`src/rtl/rf_sequencer.sv`:
```
// Multi-cycle instruction sequencer for the two-entry 4-bit register file.
// Fetches 10-bit words from an async-read ROM and drives RF/ALU controls.
module rf_sequencer (
   input  logic       clock,
   input  logic       reset,
   input  logic       start,
   input  logic [9:0] rom_data,
   output logic [3:0] rom_addr,
   output logic       SA,
   output logic       SB,
   output logic       DA,
   output logic       W,
   output logic       d_sel,
   output logic [3:0] imm,
   output logic [1:0] alu_op,
   output logic       busy,
   output logic       halted,
   output logic [7:0] instr_count
);

   typedef enum logic [2:0] {
      S_IDLE,
      S_FETCH,
      S_DECODE,
      S_EXEC,
      S_HALTED
   } state_t;

   localparam logic [2:0] OP_NOP  = 3'b000;
   localparam logic [2:0] OP_LDI  = 3'b001;
   localparam logic [2:0] OP_ADD  = 3'b010;
   localparam logic [2:0] OP_SUB  = 3'b011;
   localparam logic [2:0] OP_AND  = 3'b100;
   localparam logic [2:0] OP_OR   = 3'b101;
   localparam logic [2:0] OP_JMP  = 3'b110;
   localparam logic [2:0] OP_HALT = 3'b111;

   state_t     r_state, w_state_next;
   logic [3:0] r_pc, w_pc_next;
   logic [9:0] r_ir, w_ir_next;
   logic [7:0] r_count, w_count_next;

   logic [2:0] w_op;
   logic [2:0] w_op_minus2;
   logic       w_is_alu;
   logic [7:0] w_count_inc;

   assign w_op        = r_ir[9:7];
   assign w_op_minus2 = w_op - 3'd2;
   assign w_is_alu    = (w_op == OP_ADD) || (w_op == OP_SUB) ||
                        (w_op == OP_AND) || (w_op == OP_OR);
   // Retired-instruction counter sticks at 255 instead of wrapping.
   assign w_count_inc = (r_count == 8'hFF) ? r_count : r_count + 8'd1;

   always_ff @(posedge clock or posedge reset) begin
      if (reset) begin
         r_state <= S_IDLE;
         r_pc    <= 4'd0;
         r_ir    <= 10'd0;
         r_count <= 8'd0;
      end else begin
         r_state <= w_state_next;
         r_pc    <= w_pc_next;
         r_ir    <= w_ir_next;
         r_count <= w_count_next;
      end
   end

   always_comb begin
      w_state_next = r_state;
      w_pc_next    = r_pc;
      w_ir_next    = r_ir;
      w_count_next = r_count;
      case (r_state)
         S_IDLE: begin
            w_pc_next = 4'd0;
            if (start) begin
               w_state_next = S_FETCH;
               w_count_next = 8'd0;
            end
         end
         S_FETCH: begin
            w_ir_next    = rom_data;
            w_pc_next    = r_pc + 4'd1;
            w_state_next = S_DECODE;
         end
         S_DECODE: begin
            case (w_op)
               OP_NOP: begin
                  w_state_next = S_FETCH;
                  w_count_next = w_count_inc;
               end
               OP_JMP: begin
                  w_pc_next    = r_ir[3:0];
                  w_state_next = S_FETCH;
                  w_count_next = w_count_inc;
               end
               OP_HALT: begin
                  w_state_next = S_HALTED;
               end
               default: begin
                  w_state_next = S_EXEC;
                  w_count_next = w_count_inc;
               end
            endcase
         end
         S_EXEC: begin
            w_state_next = S_FETCH;
         end
         S_HALTED: begin
            if (start) begin
               w_pc_next    = 4'd0;
               w_count_next = 8'd0;
               w_state_next = S_FETCH;
            end
         end
         default: begin
            w_state_next = S_IDLE;
         end
      endcase
   end

   assign rom_addr    = r_pc;
   assign DA          = r_ir[6];
   assign SA          = r_ir[5];
   assign SB          = r_ir[4];
   assign imm         = r_ir[3:0];
   assign W           = (r_state == S_EXEC);
   assign d_sel       = w_is_alu;
   assign alu_op      = w_is_alu ? w_op_minus2[1:0] : 2'b00;
   assign busy        = (r_state == S_FETCH) || (r_state == S_DECODE) || (r_state == S_EXEC);
   assign halted      = (r_state == S_HALTED);
   assign instr_count = r_count;

   // LDI is the only non-ALU opcode that reaches EXEC; keeps the encoding self-documenting.
   logic w_unused_ldi;
   assign w_unused_ldi = (w_op == OP_LDI);

endmodule
```
`config.mk`:
```
export PLATFORM = ihp-sg13g2
export DESIGN_NAME = rf_sequencer
export DESIGN_NICKNAME = d
export VERILOG_FILES = /design/src/rtl/rf_sequencer.sv
export SDC_FILE = /design/constraint.sdc
export NUM_CORES = 1
export LEC_CHECK = 0
export BUFFER_PORTS_ARGS = -buffer_cell sg13g2_buf_4
export CORE_MARGIN = 20
export CORE_UTILIZATION = 58
export DETAILED_ROUTE_END_ITERATION = 12
export PLACE_DENSITY = 0.87
export SYNTH_ARGS = -nofsm -noshare
export SYNTH_HDL_FRONTEND = slang
export SYNTH_SLANG_ARGS = --single-unit
```
`constraint.sdc`:
```
create_clock -name clock -period 2.36 [get_ports clock]
set_input_delay 0.472 -clock clock [delete_from_list [all_inputs] [get_ports clock]]
set_output_delay 0.472 -clock clock [all_outputs]
set_load 0.03 [all_outputs]
```
======== After elaboration in Yosys (flattened, before gate mapping) ========
Index checks and enable logic that the tools add are counted.
W data, S select, Z words.
cells by class
  $add $sub $neg .......................... 3
  equal/unequal tests ..................... 16
  mux-type cells .......................... 11
  reduce and logical (&&, ||, !) cells .... 13
operators with widths
  cell                   number
  $mux W8                3
  $pmux W4 S4            1
  $pmux W8 S2            1
  $eq A3 B3 Y1 const B   5
  $eq A3 B2 Y1 const B   4
  $pmux W3 S4            1
  $add A8 B1 Y8 const B  1
  $eq A8 B8 Y1 const B   1
  $mux W4                2
  $logic_not A3 Y1       2
  $ne A2 B2 Y1 const B   3
  $pmux W3 S2            1
  $logic_or A1 B1 Y1     5
  $add A4 B1 Y4 const B  1
  $ne A2 B1 Y1 const B   2
  $reduce_and A4 Y1      1
  $reduce_bool A4 Y1     1
  $reduce_or A2 Y1       2
  $eq A3 B1 Y1 const B   1
  $mux W3                1
  $reduce_and A3 Y1      1
  $mux W2                1
  $reduce_bool A2 Y1     1
  $sub A2 B2 Y2 const B  1
storage, ports and cells
  output and inout port bits .............. 25
  input port bits ......................... 13
  flip-flop bits (word level) ............. 25
  logic and storage cells ................. 47

======== Longest topological paths before layout ========
Gate-level depths: netlist of the first run.
  depth in word-level cells ............... 5
  gate-level depth with buffers ........... 5
  depth with buffers taken out ............ 4

======== Least setup slack after synthesis of the first run ========
Ideal clock, no wire load.
  kind .................................... register to output
  start point ............................. register r_ir[8]
  end point ............................... output alu_op[0]
  required time ........................... 1888 ps
  cell stages (with the launch flop) ...... 3
  slack ................................... 1154 ps
  buffers on the path ..................... 0
  data arrival time ....................... 734 ps
  path through ............................ dfrbpq_1 xor2_1 and2_1
between the ends
  longest elaborated chain between the ends .. 5
ends and longest elaborated chain
  element                           line  text
  start: declaration                40    logic [9:0] r_ir, w_ir_next;
  start signal: assignment          64    r_ir <= w_ir_next;
  $eq A3 B2 Y1                      50    assign w_is_alu = (w_op == OP_ADD) || (w_op == OP_SUB) ||
  $logic_or A1 B1 Y1 (2 in series)  50
  $logic_or A1 B1 Y1 *              51    (w_op == OP_AND) || (w_op == OP_OR);
  net d_sel                         13    output logic d_sel,
  $mux W2 *                         130   assign alu_op = w_is_alu ? w_op_minus2[1:0] : 2'b00;
  end: declaration                  15    output logic [1:0] alu_op,
Mark *: on every way through the listed nets, which the timed path passes. The rest lies on a longest branch.

======== Worst setup path in the final report of the first run ========
  start point ............................. register r_state[0]
  end point ............................... output busy
between the ends
  longest elaborated chain between the ends .. 3
ends and longest elaborated chain
  element                                       line  text
  start: declaration                            38    state_t r_state, w_state_next;
  start signal: assignment                      62    r_state <= w_state_next;
  $eq A3 B1 Y1 or $eq A3 B2 Y1 (tied branches)  131   assign busy = (r_state == S_FETCH) || (r_state == S_DECODE) || (r_state == S_EXEC);
  $logic_or A1 B1 Y1                            131
  $logic_or A1 B1 Y1 *                          131
  end: declaration                              16    output logic busy,
Every way passes the cells marked *; elsewhere a longest branch is shown, timed or not.

==> results of run 1 <==
## worst paths after layout
kind	endpoint	slack (ns)	depth (start not counted)
worst min-delay path	r_ir[6]	0.33	1
worst max register to register	rom_addr[0]	1.06	6
min in group asynchronous	r_ir[8]	0.52	2
worst min register to register	r_ir[6]	0.33	1
max in group asynchronous	rom_addr[2]	1.30	4
worst max-delay path	busy	0.86	4
## registers in the layout, summed over array words and instances (netlist names)
signal and count:
instr_count 8, rom_addr 4, r_ir 10, r_state 3
## routing by layer
metal | part of all wire (%) | vias up
Metal1 | - | 625
Metal2 | 52 | 575
Metal3 | 46 | 26
Metal4 | 2.2 | 0
Metal5 | 0 | -
## report_power, final
part / internal (mW) / switching, mW
registers: 0.823 / 0.133
clock network: 0.0465 / 0.0902
logic: 0.436 / 0.484
total: 1.31 / 0.707
## synth_stat cells (3+ instances only)
cell type,instances,share of area (%)
nand3_1,6,2.2
and3_1,3,1.5
and2_1,9,3.2
buf_1,6,1.7
nor2b_1,3,1.1
nand2_1,7,2.0
nand4_1,4,1.7
a22oi_1,8,3.4
nor3_1,5,1.8
o21ai_1,6,2.2
inv_1,10,2.2
a221oi_1,5,2.9
nor2_1,5,1.4
and3_2,3,1.5
a21o_1,6,3.0
nand2b_1,8,2.9
mux2_1,14,10
dfrbpq_1,25,49
## stage by stage
step	utilization, %	hold WS (ns)	instance area [sq um]
5_1_grt	78.0	0.345	3100
3_5_place_dp	76.4	0.311	3040
2_1_floorplan	-	0.306	2520
3_3_place_gp	76.4	0.303	3040
4_1_cts	78.0	0.330	3100
6_report	78.0	0.329	3100
## cell type report
class | count | area (sq um)
clock inverter | 3 | 16.3
clock buffer | 5 | 45.4
sequential | 25 | 1220
fill | 174 | 876
timing repair buffer | 46 | 602
inverter | 11 | 61.7
multi-input combinational | 102 | 1150
## logic make-up (layout without fill, tap and decap cells)
logic type | count (synthesis) | in the layout | share of synthesized area (%)
AOI/OAI and AO/OA | 27 | 27 | 12.2
xor gates and xnor gates | 2 | 2 | 1.15
buffers and inverters | 20 | 65 | 5.83
DFF | 25 | 25 | 48.6
muxes | 14 | 14 | 10.1
and+or+nand+nor | 59 | 59 | 22.2
==> reports/metrics.yaml, run 1 <==
globalRouteTotalUtil_pct: 6.81
n_antenna_cell: 0
total_power_mw: 2.01
hp-start: "r_ir[6]"
power_leakage_nw: 76.2
clockBufferDepth: 2
hold_buffers: 0
fp.dieW_um: 106
layout_commonest_cell: "buf_4"
hold_class: "flop to flop"
cts_root_buffer: "buf_2"
crit_start: "r_state[0]"
grt_max_degree: 9
overflow: 0
tightestPinTransition_ns: 0.395
ant_nets: 0
gp_congestion: 0.530
ys_ff_latch: 25
drv_fanout: 0
wl_um: 5020
ys_warn_count: 1
grt_pass1_vias: 1274
timing.slew.headroom_pct: 84.2
peakVddDrop_mv: 7.39
rows: 16
critPathRequiredTime_ns: 1.89
start_util_pct: 63.4
cts-resized-gates: 0
core_area_sq_um: 3980
synth_cell_type_count: 28
htreeDepth: 2
metal3_usage_pct: 10.4
cp.arrival_ns: 1.03
die_area_sq_um: 11200
wl_metal4_um: 110
path_clk_slew_ns: 0.07
grt_first_pass_wirelength_um: 8230
rsz0062_at_grt: "false"
setup_tns_ns: 0
viasPerCell: 6.39
dieHeight_um: 106
clk_latency_ns: 0.21
critPathSlowestCell: "dfrbpq_1"
synth_area_per_cell_sq_um: 17.2
start_kind: "flop"
cts_setup_buffers: 0
wl_metal2_um: 2610
crit_family: "buffers and inverters"
finalWorstSetupSlack_ns: 0.857
cts_tree: "built"
dp_cells: 184
clkSinkCount: 25
seq_area_frac_synth_pct: 48.6
outcome: "finished, final reports clean"
drv_slew: 0
io-pin-count: 38
synthesis.nets: 160
crit_chain: "buf_1 > nor2_2 > nor2_1 > buf_4"
final_hold_viol_count: 0
cp_max_fo: 8
antenna_found_initial: 0
drive_above_1_share_pct: 25.5
fin_worst_skew_ns: 0.0101
wl_metal3_um: 2300
max_freq_ghz: 0.666
netlist_area_sq_um: 2520
metal2_usage_pct: 17.8
syn2layout_area_growth_pct: 22.9
cts_buffers: 5
place_hpwl_um: 3950
pre_cts_ws_ns: 1.09
grt_use_metal4_pct: 0
grt-busiest-layer: "Metal2"
timing.rr.start: "r_state[0]"
stdcell_count: 192
synth-main-ff-cell: "dfrbpq_1"
end_kind: "primary output"
setup_viol: 0
maxCapViolations: 0
port_buffers: 37
finalCritPeriodShare_pct: 63.7
crit_buf_inv: 2
drtPass1Iterations: 4
nWellTaps: 0
layout_common_cells: "37 x buf_4, 25 x dfrbpq_1, 14 x mux2_1"
num_vias: 1226
max_stage_delay_ns: 0.29
synthesis.instances: 147
pwr_density_cell_nw_per_um2: 649
drtIter0Drc: 99
nets: 204
crit_type: "flop to primary output"
min_period_ns: 1.50
wl_per_cell_um: 26.2
drc: 0
Power figures use the tool's default switching activity.
==> run 2: changes to the inputs <==
--- a/config.mk
+++ b/config.mk
@@ -7,9 +7,9 @@
 export LEC_CHECK = 0
 export BUFFER_PORTS_ARGS = -buffer_cell sg13g2_buf_4
 export CORE_MARGIN = 20
-export CORE_UTILIZATION = 58
+export CORE_UTILIZATION = 48
 export DETAILED_ROUTE_END_ITERATION = 12
-export PLACE_DENSITY = 0.87
+export PLACE_DENSITY = 0.77
 export SYNTH_ARGS = -nofsm -noshare
 export SYNTH_HDL_FRONTEND = slang
 export SYNTH_SLANG_ARGS = --single-unit
==> constraint.sdc (replaced) <==
create_clock -name clock -period 1.2 [get_ports clock]
set_input_delay 0.24 -clock clock [delete_from_list [all_inputs] [get_ports clock]]
set_output_delay 0.24 -clock clock [all_outputs]
set_load 0.03 [all_outputs]
==> reports/metrics.yaml, run 2 (synthesis results as in run 1) <==
outcome: "finished, final reports clean"
tightestPinTransition_ns: 0.197
min_period_ns: 1.13
syn2layout_area_growth_pct: 26.0
grt_first_pass_wirelength_um: 8060
wl_per_cell_um: 25.7
start_util_pct: 51.5
drive_above_1_share_pct: 27.7
setup_viol: 0
hold_depth: 2
htreeDepth: 2
overflow: 0
layout_common_cells: "42 x buf_4, 25 x dfrbpq_1, 14 x mux2_1"
setup_tns_ns: 0
nWellTaps: 0
grt_use_metal4_pct: 0.155
timing.rr.start: "instr_count[0]"
metal2_usage_pct: 14.8
hold_path_end: "r_ir[5]"
finalWorstSetupSlack_ns: 0.0687
grt_max_degree: 9
fin_worst_skew_ns: 0.00241
place_hpwl_um: 4010
drc: 0
wl_metal2_um: 2550
metal3_usage_pct: 9.20
r2r_slack_ns: 0.09
final_hold_viol_count: 0
die_area_sq_um: 12700
wl_metal4_um: 220
viasPerCell: 6.31
rows: 18
r2r-end: "instr_count[3]"
n_antenna_cell: 0
nets: 207
layout_commonest_cell: "buf_4"
maxCapViolations: 0
dieHeight_um: 112
ant_nets: 0
num_vias: 1230
hp-start: "rom_data[5]"
wl_metal3_um: 2220
total_power_mw: 4.08
drv_fanout: 0
drtIter0Drc: 97
reg2reg_depth: 5
clockBufferDepth: 2
regMostFlops: "r_ir"
fp.dieW_um: 112
pwr_density_cell_nw_per_um2: 1290
end_kind: "primary output"
drtPass1Iterations: 4
crit_type: "flop to primary output"
start_kind: "flop"
core_area_sq_um: 4900
clk_latency_ns: 0.19
n_fill_cell: 248
cp.arrival_ns: 0.89
cp_max_fo: 8
pre_cts_ws_ns: 0.0838
cts_root_buffer: "buf_4"
gp_congestion: 0.564
io-pin-count: 38
timing.slew.headroom_pct: 92.2
globalRouteTotalUtil_pct: 5.85
crit_start: "r_state[2]"
drv_slew: 0
max_freq_ghz: 0.884
cts_tree: "built"
grt-busiest-layer: "Metal2"
peakVddDrop_mv: 9.85
antenna_found_initial: 0
rsz0062_at_grt: "false"
grt_pass1_vias: 1258
largest_reg_flops: 10
finalCritPeriodShare_pct: 94.3
power_leakage_nw: 130
critPathRequiredTime_ns: 0.96
port_buffers: 37
cts_buffers: 5
wl_um: 5010
path_clk_slew_ns: 0.05
hold_class: "input pin to flop"
clkSinkCount: 25
utilization_pct: 64.9
## run 2: changes by cell type in the layout (fill, tap and decap cells not counted)
cell	change
nand2b_2	+1
buf_1	-1
buf_2	-2
nand2b_1	-1
buf_8	+1
buf_4	+5
## run 2: cell type report
type	count	area (sq um)	share of cell area [%]
Clock inverter	3	16.3	0.514
Multi-Input combinational cell	102	1160	36.4
Clock buffer	5	72.6	2.28
Inverter	11	61.7	1.94
Sequential cell	25	1220	38.5
Timing Repair Buffer	49	646	20.3
## run 2: layer usage
metal / vias up / share of wire (%)
Metal5: - / 0.18
Metal4: 3 / 4.4
Metal3: 49 / 44
Metal2: 543 / 51
Metal1: 635 / -
## run 2: how the worst max path moves through the flow
stage          cells past startpoint              to  slack (ns)
2_1_floorplan                      5  instr_count[3]        0.14
3_3_place_gp                       5  instr_count[4]        0.12
3_5_place_dp                       5  instr_count[3]        0.08
4_1_cts                            3               W       0.006
5_1_grt                            5  instr_count[3]       0.007
6_report                           3               W        0.07
## run 2: timing repair
action                     CTS  global route
setup buffers                0             1
hold buffers                 0             0
setup endpoints to repair    0             6
gates resized for setup      0             2
hold endpoints to repair     0             0
## run 2: worst max-delay path, stage by stage, from the launching register on
cell,delay [ns]
dfrbpq_1,0.25
nand2b_2,0.20
nor2_1,0.11
buf_4,0.14
## run 2: power by group
part           total (mW)  internal (mW)  switching (mW)
clock network       0.342          0.162           0.181
registers            1.89           1.63           0.262
logic                1.85          0.898           0.951
total                4.08           2.69            1.39
## run 2: metrics by stage
stage	area, sq um	instances	hold WS (ns)
finish	3180	195	0.232
global route	3180	195	0.216
CTS	3160	194	0.229
detailed placement	3070	186	0.317
global placement	3070	186	0.311
floorplan	2520	147	0.306
==> run 3: changes to the inputs <==
==> constraint.sdc (replaced) <==
create_clock -name clock -period 1.2 [get_ports clock]
set_input_delay 0.12 -clock clock [delete_from_list [all_inputs] [get_ports clock]]
set_output_delay 0.12 -clock clock [all_outputs]
set_load 0.03 [all_outputs]
==> reports/metrics.yaml, run 3 (synthesis results as in run 1) <==
wl_um: 4970
drv_fanout: 0
cp_num_cells: 5
clk_latency_ns: 0.19
port_buffers: 37
dieHeight_um: 112
core_area_sq_um: 4900
hold_class: "input pin to flop"
die_area_sq_um: 12700
globalRouteTotalUtil_pct: 5.64
fp.dieW_um: 112
drtIter0Drc: 108
wl_per_cell_um: 25.4
drive_above_1_share_pct: 25.5
pre_cts_ws_ns: 0.0847
pwr_density_cell_nw_per_um2: 1280
critPathSlowestCell: "dfrbpq_1"
place_hpwl_um: 3870
cts_tree: "built"
finalCritPeriodShare_pct: 92.0
finalInstanceArea_sq_um: 3170
rows: 18
gp_congestion: 0.560
crit_family: "simple AND/OR/NAND/NOR gates"
finalWorstSetupSlack_ns: 0.0960
largest_reg_flops: 10
outcome: "finished, final reports clean"
min_period_ns: 1.10
power_leakage_nw: 129
hold_depth: 2
crit_type: "flop to flop"
drv_slew: 0
final_hold_viol_count: 0
cts_setup_buffers: 0
fin_hold_ws_ns: 0.113
syn2layout_area_growth_pct: 25.8
ant_nets: 0
grt_max_degree: 9
clockBufferDepth: 2
crit_chain: "and3_2 > nand4_1 > buf_1 > a221oi_1 > nand2b_1"
hold_buffers: 0
cp_max_fo: 7
clkSinkCount: 25
max_freq_ghz: 0.906
end_kind: "flop"
antenna_found_initial: 0
cts_root_buffer: "buf_4"
utilization_pct: 64.8
nWellTaps: 0
n_antenna_cell: 0
r2r_slack_ns: 0.1
maxCapViolations: 0
htreeDepth: 2
reg2reg_depth: 5
grt_pass1_vias: 1233
peakVddDrop_mv: 10.9
crit_buf_inv: 1
cp.arrival_ns: 1.18
drc: 0
critPathRequiredTime_ns: 1.28
place_area_sq_um: 3070
drtPass1Iterations: 4
regMostFlops: "r_ir"
start_kind: "flop"
max_stage_delay_ns: 0.25
path_clk_slew_ns: 0.05
start_util_pct: 51.5
overflow: 0
tightestPinTransition_ns: 0.235
stdcell_count: 196
viasPerCell: 6.37
cts_buffers: 5
setup_viol: 0
cts-resized-gates: 0
grt_first_pass_wirelength_um: 7800
io-pin-count: 38
num_vias: 1248
nets: 208
n_fill_cell: 254
layout_common_cells: "42 x buf_4, 25 x dfrbpq_1, 14 x mux2_1"
layout_commonest_cell: "buf_4"
dp_cells: 186
timing.slew.headroom_pct: 90.6
fin_worst_skew_ns: 0.00301
==> run 3: final timing paths <==
kind                                  end            from
max reg2reg                instr_count[3]  instr_count[0]
min                               r_ir[9]     rom_data[9]
max in group asynchronous         r_ir[4]           reset
min reg2reg                instr_count[7]  instr_count[7]
max                        instr_count[3]  instr_count[0]
min in group asynchronous         r_ir[5]           reset
==> run 3: worst reg2reg max path, stage by stage (launching register included) <==
cell and delay (ns):
dfrbpq_1 0.25, and3_2 0.21, nand4_1 0.12, buf_1 0.15, a221oi_1 0.17, nand2b_1 0.10
==> run 3: cell type report <==
| type | count | area, sq um | area share, % |
|---|---|---|---|
| Sequential cell | 25 | 1220 | 38.6 |
| Clock inverter | 3 | 16.3 | 0.515 |
| Clock buffer | 5 | 72.6 | 2.29 |
| Multi-Input combinational cell | 102 | 1150 | 36.2 |
| Inverter | 11 | 61.7 | 1.94 |
| Timing Repair Buffer | 50 | 648 | 20.4 |
==> run 3: report_power, final <==
part / total, mW / internal [mW] / switching [mW]
clock network: 0.340 / 0.161 / 0.178
logic: 1.85 / 0.898 / 0.952
registers: 1.89 / 1.63 / 0.257
==> run 3: routing by layer <==
layer   wire length [um]  global-route usage [%]  vias to the layer above
Metal2              2650                    14.7                      581
Metal4               138                       0                        0
Metal3              2180                    8.66                       33
Metal5                 0                       0                        -
Metal1                 -                       -                      634
==> run 3: stage by stage <==
stage / setup TNS (ns) / total power, mW
floorplan: 0 / 3.05
global placement: 0 / 3.70
detailed placement: 0 / 3.75
CTS: 0 / 4.08
global route: -0.000412 / 4.29
finish: 0 / 4.08
